### src/rtl/operand_serializer.sv
// Feeds three operands bit-serially (MSB first) into a size-exploration DUT, waits
// for it to settle, then reads its 32-bit result back in two byte-select phases.
module operand_serializer #(
    parameter int WIDTH  = 8,
    parameter int SETTLE = 2
) (
    input  logic        clk,
    input  logic        reset,
    input  logic        in_valid,
    output logic        in_ready,
    input  logic [31:0] op_a,
    input  logic [31:0] op_b,
    input  logic [31:0] op_c,
    output logic [2:0]  ser_out,
    output logic        sel,
    input  logic [7:0]  dut_lo,
    input  logic [7:0]  dut_hi,
    output logic        res_valid,
    input  logic        res_ready,
    output logic [31:0] res_data
);

    localparam int CW = 5;

    // Handshakes: a transfer happens on a rising edge where valid and ready are both 1;
    // in_ready is high only in ST_IDLE, res_valid only in ST_DONE.
    typedef enum logic [2:0] {
        ST_IDLE,
        ST_SHIFT,
        ST_SETTLE,
        ST_READ1,
        ST_READ0,
        ST_DONE
    } state_t;

    state_t             r_state;
    state_t             w_state_nxt;
    logic [WIDTH-1:0]   r_sh_a;
    logic [WIDTH-1:0]   r_sh_b;
    logic [WIDTH-1:0]   r_sh_c;
    logic [WIDTH-1:0]   w_sh_a_nxt;
    logic [WIDTH-1:0]   w_sh_b_nxt;
    logic [WIDTH-1:0]   w_sh_c_nxt;
    logic [CW-1:0]      r_bit_cnt;
    logic [3:0]         r_settle_cnt;
    logic [2:0]         r_ser_out;
    logic [31:0]        r_res_data;
    logic               w_unused_ops;

    // Operand bits above WIDTH never reach the DUT.
    assign w_unused_ops = ^{op_a, op_b, op_c};

    assign w_sh_a_nxt = r_sh_a << 1;
    assign w_sh_b_nxt = r_sh_b << 1;
    assign w_sh_c_nxt = r_sh_c << 1;

    assign ser_out  = r_ser_out;
    assign res_data = r_res_data;

    always_comb begin
        w_state_nxt = r_state;
        in_ready    = 1'b0;
        sel         = 1'b1;
        res_valid   = 1'b0;
        case (r_state)
            ST_IDLE: begin
                in_ready = 1'b1;
                if (in_valid) w_state_nxt = ST_SHIFT;
            end
            ST_SHIFT: begin
                if (r_bit_cnt == '0) w_state_nxt = (SETTLE == 0) ? ST_READ1 : ST_SETTLE;
            end
            ST_SETTLE: begin
                if (r_settle_cnt == 4'(SETTLE - 1)) w_state_nxt = ST_READ1;
            end
            ST_READ1: w_state_nxt = ST_READ0;
            ST_READ0: begin
                sel         = 1'b0;
                w_state_nxt = ST_DONE;
            end
            ST_DONE: begin
                res_valid = 1'b1;
                if (res_ready) w_state_nxt = ST_IDLE;
            end
            default: w_state_nxt = ST_IDLE;
        endcase
    end

    always_ff @(posedge clk) begin
        if (reset) begin
            r_state      <= ST_IDLE;
            r_sh_a       <= '0;
            r_sh_b       <= '0;
            r_sh_c       <= '0;
            r_bit_cnt    <= '0;
            r_settle_cnt <= '0;
            r_ser_out    <= '0;
            r_res_data   <= '0;
        end else begin
            r_state <= w_state_nxt;
            case (r_state)
                ST_IDLE: begin
                    if (in_valid) begin
                        r_sh_a    <= op_a[WIDTH-1:0];
                        r_sh_b    <= op_b[WIDTH-1:0];
                        r_sh_c    <= op_c[WIDTH-1:0];
                        r_bit_cnt <= CW'(WIDTH - 1);
                        r_ser_out <= {op_c[WIDTH-1], op_b[WIDTH-1], op_a[WIDTH-1]};
                    end
                end
                ST_SHIFT: begin
                    // The shift registers keep the bit currently on the lanes at their MSB.
                    r_sh_a       <= w_sh_a_nxt;
                    r_sh_b       <= w_sh_b_nxt;
                    r_sh_c       <= w_sh_c_nxt;
                    r_settle_cnt <= '0;
                    if (r_bit_cnt != '0) begin
                        r_bit_cnt <= r_bit_cnt - CW'(1);
                        r_ser_out <= {w_sh_c_nxt[WIDTH-1], w_sh_b_nxt[WIDTH-1], w_sh_a_nxt[WIDTH-1]};
                    end else begin
                        r_ser_out <= '0;
                    end
                end
                ST_SETTLE: r_settle_cnt <= r_settle_cnt + 4'd1;
                ST_READ1: begin
                    r_res_data[7:0]   <= dut_lo;
                    r_res_data[23:16] <= dut_hi;
                end
                ST_READ0: begin
                    r_res_data[15:8]  <= dut_lo;
                    r_res_data[31:24] <= dut_hi;
                end
                default: ;
            endcase
        end
    end

endmodule

### config.mk
export PLATFORM = ihp-sg13g2
export DESIGN_NAME = operand_serializer
export DESIGN_NICKNAME = d
export VERILOG_FILES = /design/src/rtl/operand_serializer.sv
export SDC_FILE = /design/constraint.sdc
export NUM_CORES = 1
export LEC_CHECK = 0
export BUFFER_PORTS_ARGS = -buffer_cell sg13g2_buf_2
export CAP_MARGIN = 40
export CORE_UTILIZATION = 30
export CTS_CLUSTER_DIAMETER = 150
export DETAILED_ROUTE_END_ITERATION = 8
export PLACE_DENSITY = 0.54
export SLEW_MARGIN = 20
export SYNTH_ARGS = -nofsm -noshare
export SYNTH_HDL_FRONTEND = slang
export SYNTH_SLANG_ARGS = --single-unit
### constraint.sdc
create_clock -name clk -period 1.1 [get_ports clk]
set_input_delay 0.11 -clock clk [delete_from_list [all_inputs] [get_ports clk]]
set_output_delay 0.11 -clock clk [all_outputs]
set_load 0.02 [all_outputs]
==> run metrics, run 1 <==
Slowest Stage Delay on Critical Path=0.19 ns; Seq/Total Area, Yosys=54.6%; die width=178 um; vias in the first global route=3214; Layout Cells excl Fill=598; CTS Sinks=68; Starting DRT DRC Count=157; sequential power share=46.2%; DR pass1 iterations=4; Starting Density=30.7%; Worst-Margin Slew=0.238 ns; worst hold path type=input port to flop; fin util=43.3%; Worst EP required=0.99 ns; final max-slew violation count=0; fmax=0.967 GHz; Max-slew headroom=90.5%; pin count of the biggest net entering global routing=17; initial antenna violation count=0; Place WS=0.0408 ns; DRC=0; clock buffer depth=2; grt total ovfl=0; ant diodes=0; PortBufs=81; Root Driver=buf_8; gr usage total=5.58%; Core Region=19900 sq um; status=finished, violations left; antenna-violating nets left=0; Clock power frac=35.3%; synth-to-layout area growth=41.1%; Hold Path Origin=op_a[0]; cts bufs inserted=17; worst setup slack after layout=0.0660 ns; Worst EP arrival=0.92 ns; first-pass GRT wire length=19.8 mm; IO Count=154; critical path startpoint category=flop; final clock period utilization by the worst path=94.0%; Die Ht=178 um; CTS tree=built; cells after synthesis=378; worst path bufs/invs=3; die area=31600 sq um; Sw Ratio=22.4%; worst path cell trace=buf_1 > buf_2 > nor2_2 > and2_2 > buf_8; routability cong.=0.504; worst vdd ir=28.1 mV; power density over the cells=1020 nW/um^2; Critical Path Start=r_state[1]; Top Family by Delay on Critical Path=buffers and inverters; synth warn=1; Final Cell Area=8610 sq um; Period minus WS final=1.03 ns; P_sw=1.97 mW; H-tree depth=4; max_cap viols=0; Final Hold Viols=0; Fin Clk Skew=0.00177 ns; RR Startpoint=r_bit_cnt[0]; syn_area_per_cell=16.2 sq um; placed cell count=545; WL final=12.6 mm; most frequent cells in the layout=buf_2, nand2_1, tiehi, dfrbpq_1, inv_1; Synth Register Bits=68; final setup vio count=0; Clock transition at path regs=0.03 ns; total power=8.79 mW; DPL Wire Length=9.81 mm; vias per cell=5.04; max-fanout violation count=1; Yosys cell types=33; NumNets Final=704; Site Rows=37; Placement Cell Area=7410 sq um; Leak=750 nW; Mapped Area=6110 sq um; Taps Inserted=0; CP Max Fanout=5; share of cells above drive strength 1=21.1%; Worst setup EP type=output port; logic gate share of total power=18.5%; Slowest-stage cell, CP=dfrbpq_2; critical path type=flop to output port; Vias=3016; commonest non-fill, non-tap cell in the layout=buf_2; wire per inst=21.1 um; internal power=6.82 mW; latest clock arrival within the worst-skew pair=0.29 ns; failing checks=fanout limit
## Yosys cell counts (all sizes together)
library cell   n  area share, %
nand2         72            8.6
dfrbpq        68             55
inv           44            4.0
a21oi         43            6.5
buf           30            5.4
a221oi        23            5.5
o21ai         22            3.3
nand3         18            2.7
nor2          14            1.8
nor2b          8            1.2
and2           7            1.0
nor3           7            1.2
a22oi          6            1.1
a21o           2           0.42
mux2           2           0.59
nand2b         2           0.39
nor4           2           0.36
or3            2           0.42
xor2           2           0.48
nand3b         1           0.21
nand4          1           0.18
or2            1           0.15
tiehi          1           0.12
## registers in the layout, indices dropped and copies added, names as in the netlist
register / flops
r_bit_cnt: 5
r_settle_cnt: 4
r_sh_a: 7
r_sh_b: 7
r_sh_c: 7
r_state: 3
res_data: 32
ser_out: 3
## worst reg2reg max path: stages, from the launching register on
cell	delay, ns
dfrbpq_1	0.20
or3_1	0.22
nand3b_1	0.24
a21oi_2	0.12
a221oi_1	0.09
## final timing paths
| path | cells past startpoint | slack, ns | end |
|---|---|---|---|
| hold / removal | 3 | 0.01 | r_sh_a[0] |
| hold reg to reg | 2 | 0.29 | res_data[20] |
| setup reg to reg | 4 | 0.10 | r_bit_cnt[2] |
| setup / recovery | 5 | 0.07 | res_valid |
## kinds of logic after synthesis
family | Yosys count | share of synthesized area (%)
and+or+nand+nor | 135 | 18.2
muxes | 2 | 0.594
AOI/OAI and AO/OA | 96 | 16.7
buffers and inverters | 74 | 9.39
xor gates and xnor gates | 2 | 0.476
DFF | 68 | 54.6
other | 1 | 0.119
## repair_timing
| action | CTS | global route |
|---|---|---|
| endpoints found under the setup margin | 2 | 6 |
| pin swaps | 0 | 1 |
| hold buffers | 17 | 0 |
| resized for setup | 9 | 5 |
| endpoints found under the hold margin | 30 | 0 |
| setup buffers | 4 | 4 |
## routing by layer
layer / GRT usage, % / routed length [um] / up-vias
Metal1: - / - / 1686
Metal2: 13.7 / 6810 / 1303
Metal3: 9.05 / 5710 / 27
Metal4: 0 / 102 / 0
Metal5: 0 / 0 / -
## per-stage QoR
step | setup TNS (ns) | hold WS [ns]
floorplan | 0 | 0.216
global placement | 0 | 0.286
detailed placement | 0 | 0.289
CTS | 0 | 0.00185
global route | -0.00218 | 0.00610
finish | 0 | 0.0134
## layout make-up
type	count	area, sq um
tie	68	494
fill	1247	11300
inverter	44	250
clock buffer	17	749
clock inverter	12	65.3
timing repair buffer	154	1520
sequential	68	3340
multi-input combinational	235	2200
## power by group through the flow
| stage | registers [mW] | logic, mW | clock network, mW |
|---|---|---|---|
| after global placement | 4.08 | 1.51 | 0 |
| after floorplan | 4.10 | 1.02 | 0 |
| after detailed placement | 4.10 | 1.54 | 0 |
| after CTS | 4.06 | 1.61 | 3.18 |
| after global routing | 4.09 | 1.81 | 3.30 |
| final | 4.06 | 1.62 | 3.11 |
Power figures use the tool's default switching activity.
==> run 2: changes to the inputs <==
--- a/config.mk
+++ b/config.mk
@@ -9,2 +9,3 @@
 export CAP_MARGIN = 40
+export CORE_MARGIN = 35
 export CORE_UTILIZATION = 30
==> constraint.sdc (replaced) <==
create_clock -name clk -period 1 [get_ports clk]
set_input_delay 0.05 -clock clk [delete_from_list [all_inputs] [get_ports clk]]
set_output_delay 0.05 -clock clk [all_outputs]
set_load 0.02 [all_outputs]
==> run metrics, run 2 (synthesis gave the netlist of run 1 again) <==
status=finished, violations left; failing checks=fanout limit; clock buffer depth=2; vias per cell=4.96; Site Rows=37; WL final=14.5 mm; Clock power frac=34.6%; gr usage total=4.28%; PortBufs=81; critical path type=flop to flop; Sw Ratio=22.5%; internal power=7.68 mW; initial antenna violation count=0; final clock period utilization by the worst path=97.5%; Final Hold Viols=0; H-tree depth=4; IO Count=154; FF-to-FF End=r_state[0]; R2R Setup Slk=0.03 ns; DRC=0; hold endpoint=r_sh_c[6]; Vias=3043; Worst EP arrival=1.13 ns; logic gate share of total power=20.5%; Hold Crit Depth=3; CTS Sinks=68; max_cap viols=0; Worst-Margin Slew=0.246 ns; share of cells above drive strength 1=23.2%; antenna-violating nets left=0; Leak=750 nW; max reg flops=32; DPL Wire Length=11.5 mm; die area=45200 sq um; synth-to-layout area growth=44.7%; RSZ-0062 raised after global routing=true; Die Ht=213 um; GR Util Metal2=9.63%; Filler cells=1230; commonest non-fill, non-tap cell in the layout=buf_2; worst hold path type=input port to flop; WHS=0.0255 ns; GRT Max-Usage Layer=Metal2; wire per inst=23.6 um; Fin Clk Skew=0.00349 ns; ant diodes=0; latest clock arrival within the worst-skew pair=0.29 ns; Period minus WS final=0.975 ns; worst vdd ir=16.1 mV; global routing usage on Metal4=0%; CTS tree=built; vias in the first global route=3261; fin util=44.3%; most frequent cells in the layout=buf_2, nand2_1, tiehi, dfrbpq_1, inv_1; Starting Density=30.6%; Starting DRT DRC Count=96; sequential power share=45.0%; critical path startpoint category=flop; final max-slew violation count=0; fmax=1.03 GHz; DR pass1 iterations=4; RR Startpoint=r_state[0]; Core Region=19900 sq um; Worst setup EP type=flop; first-pass GRT wire length=21.9 mm; NumNets Final=719; Metal3 usage=7.68%; final setup vio count=0; Taps Inserted=0; Root Driver=buf_8; Max-slew headroom=90.2%; Hold Path Origin=op_c[6]; CP Max Fanout=5; die width=213 um; Clock transition at path regs=0.03 ns; max-fanout violation count=1; grt total ovfl=0; routability cong.=0.525; cts bufs inserted=17; power density over the cells=1120 nW/um^2; P_sw=2.23 mW; Worst EP required=1.16 ns; pin count of the biggest net entering global routing=17; Reg2Reg Depth=7
run 2: cell count changes in the layout (fill, tap and decap cells not counted), sizes merged:
cell and delta:
dlygate4sd3 +3, buf +12
run 2: repair_timing:
action	4_1_cts	5_1_grt
hold buffers	20	0
cloned	0	0
pin swaps	2	14
setup buffers	3	13
gates resized for setup	12	11
setup endpoints to repair	31	39
endpoints found under the hold margin	37	0
run 2: power by group through the flow:
stage                     logic, mW  registers (mW)  clock network (mW)
after floorplan                1.13            4.51                   0
after global placement         1.74            4.48                   0
after detailed placement       1.78            4.50                   0
after CTS                      1.93            4.47                3.50
after global routing           2.26            4.49                3.61
final                          2.03            4.45                3.42
run 2: cell type report:
type | count | area [sq um] | area share, %
sequential | 68 | 3340 | 37.8
inverter | 44 | 250 | 2.83
timing repair buffer | 169 | 1720 | 19.5
multi-input combinational | 235 | 2220 | 25.1
tie | 68 | 494 | 5.59
clock inverter | 12 | 65.3 | 0.740
clock buffer | 17 | 749 | 8.48
run 2: critical path, cell delays in order, from the launching register on:
cell and delay [ns]:
dfrbpq_2 0.20, buf_8 0.09, buf_1 0.08, nor2_1 0.11, buf_1 0.11, nand2_1 0.07, o21ai_1 0.13, a221oi_1 0.06
run 2: metal layers:
metal | vias to the layer above | routed length, um
Metal1 | 1720 | -
Metal2 | 1290 | 7260
Metal3 | 33 | 7080
Metal4 | 0 | 147
Metal5 | - | 0
run 2: worst max path at each step:
stage	end	from	slack [ns]	cells past startpoint
after detailed placement	res_data[22]	r_state[0]	-0.02	5
after global routing	r_settle_cnt[3]	r_state[0]	-0.03	6
after global placement	r_sh_c[4]	r_state[0]	-0.02	6
after CTS	sel	r_state[1]	0.004	4
after floorplan	r_bit_cnt[1]	r_state[2]	0.004	6
final	r_state[0]	r_state[0]	0.03	7
run 2: metrics by stage:
step	instances	setup TNS [ns]	power, mW	setup slack, ns	instance area [sq um]
6_report	613	0	9.91	0.0255	8830
4_1_cts	601	0	9.89	0.00427	8700
2_1_floorplan	445	0	5.64	0.00422	6590
5_1_grt	613	-0.170	10.4	-0.0340	8830
3_3_place_gp	552	-0.180	6.23	-0.0210	7500
3_5_place_dp	552	-0.203	6.27	-0.0237	7500
==> run 3: changes to the inputs <==
RECOVER_POWER = 50   (was not set)
==> run metrics, run 3 (synthesis gave the netlist of run 1 again) <==
status=finished, violations left; failing checks=fanout limit; most frequent cells in the layout=buf_1, nand2_1, tiehi, dfrbpq_1, buf_2; Hold Path Origin=op_c[6]; RSZ-0062 raised after global routing=true; hold endpoint=r_sh_c[6]; Worst EP arrival=1.13 ns; max-fanout violation count=1; Vias=3034; worst vdd ir=16.1 mV; max reg flops=32; CP Max Fanout=5; final max-slew violation count=0; vias in the first global route=3261; Starting DRT DRC Count=77; Max-slew headroom=90.3%; IO Count=154; Die Ht=213 um; DR pass1 iterations=4; Worst EP required=1.16 ns; NumNets Final=719; Root Driver=buf_8; antenna-violating nets left=0; Taps Inserted=0; Layout Cells excl Fill=613; Top Family by Delay on Critical Path=buffers and inverters; fmax=1.03 GHz; WL final=14.5 mm; final clock period utilization by the worst path=97.4%; Leak=749 nW; H-tree depth=4; worst path cell trace=buf_8 > buf_1 > nor2_1 > buf_1 > nand2_1 > o21ai_1 > a221oi_1; placed cell count=552; worst hold path type=input port to flop; Site Rows=37; DRC=0; Final Hold Viols=0; Clock transition at path regs=0.03 ns; cts bufs inserted=17; PortBufs=81; Reg2Reg Depth=7; Fin Clk Skew=0.00321 ns; CTS tree=built; Place WS=-0.0237 ns; critical path startpoint category=flop; final setup vio count=0; clock buffer depth=2; Period minus WS final=0.974 ns; RR Startpoint=r_state[0]; commonest non-fill, non-tap cell in the layout=buf_1; cell mode on critical path=buf_1; DPL Wire Length=11.5 mm; worst path bufs/invs=3; max_cap viols=0; CTS Sinks=68; gr usage total=4.28%; worst setup slack after layout=0.0262 ns; power density over the cells=1130 nW/um^2; Slowest-stage cell, CP=dfrbpq_2; wire per inst=23.7 um; vias per cell=4.95; first-pass GRT wire length=21.9 mm; share of cells above drive strength 1=17.1%; die area=45200 sq um; Worst-Margin Slew=0.244 ns; Slowest Stage Delay on Critical Path=0.20 ns; total power=9.89 mW; synth-to-layout area growth=43.6%; die width=213 um; WHS=0.0248 ns; Worst setup EP type=flop; pin count of the biggest net entering global routing=17; grt total ovfl=0; Fin Setup TNS=0 ns; FF-to-FF End=r_state[0]; latest clock arrival within the worst-skew pair=0.29 ns; R2R Setup Slk=0.03 ns; critical path type=flop to flop; Starting Density=30.6%; Core Region=19900 sq um; Hold Crit Depth=3; initial antenna violation count=0; routability cong.=0.525; ant diodes=0
[run 3: power by group]
part           internal (mW)  switching [mW]  total [mW]
Sequential              4.31           0.144        4.45
Clock                   2.42            1.00        3.42
Combinational          0.924            1.09        2.01
[run 3: what timing repair did]
action | 4_1_cts | 5_1_grt
endpoints found under the hold margin | 37 | 0
gates cloned | 0 | 0
setup buffers | 3 | 13
hold buffers | 20 | 0
gates resized for setup | 12 | 11
endpoints found under the setup margin | 31 | 39
pin swaps | 2 | 14
[run 3: layer usage]
layer / vias up / routed length (um) / global-route usage, %
Metal3: 28 / 7100 / 7.68
Metal4: 0 / 95 / 0
Metal1: 1719 / - / -
Metal5: - / 0 / 0
Metal2: 1287 / 7300 / 9.63
[run 3: worst reg2reg max path, delay by kind of cell, from the launching register on]
| kind | cells | stage delay, ns |
|---|---|---|
| compound gates | 2 | 0.19 |
| buf+inv | 3 | 0.28 |
| flops | 1 | 0.20 |
| simple gates | 2 | 0.18 |
[run 3: metrics by stage]
stage / util, % / instance area (sq um)
2_1_floorplan: - / 6590
3_3_place_gp: 37.6 / 7500
3_5_place_dp: 37.6 / 7500
4_1_cts: 43.6 / 8700
5_1_grt: 44.0 / 8770
6_report: 44.0 / 8770
[run 3: area by class of cell]
cell class,instances,area [sq um]
clock inverters,12,65.3
repair buffers,169,1650
flip-flops and latches,68,3340
multi-input cells,235,2220
tie cells,68,494
fillers,1245,11200
inverters,44,250
clock buffers,17,749
[run 3: worst max-delay path by stage]
| stage | startpoint | endpoint | cells after the start |
|---|---|---|---|
| after floorplan | r_state[2] | r_bit_cnt[1] | 6 |
| after global placement | r_state[0] | r_sh_c[4] | 6 |
| after detailed placement | r_state[0] | res_data[22] | 5 |
| after CTS | r_state[1] | sel | 4 |
| after global routing | r_state[0] | r_settle_cnt[3] | 6 |
| final | r_state[0] | r_state[0] | 7 |
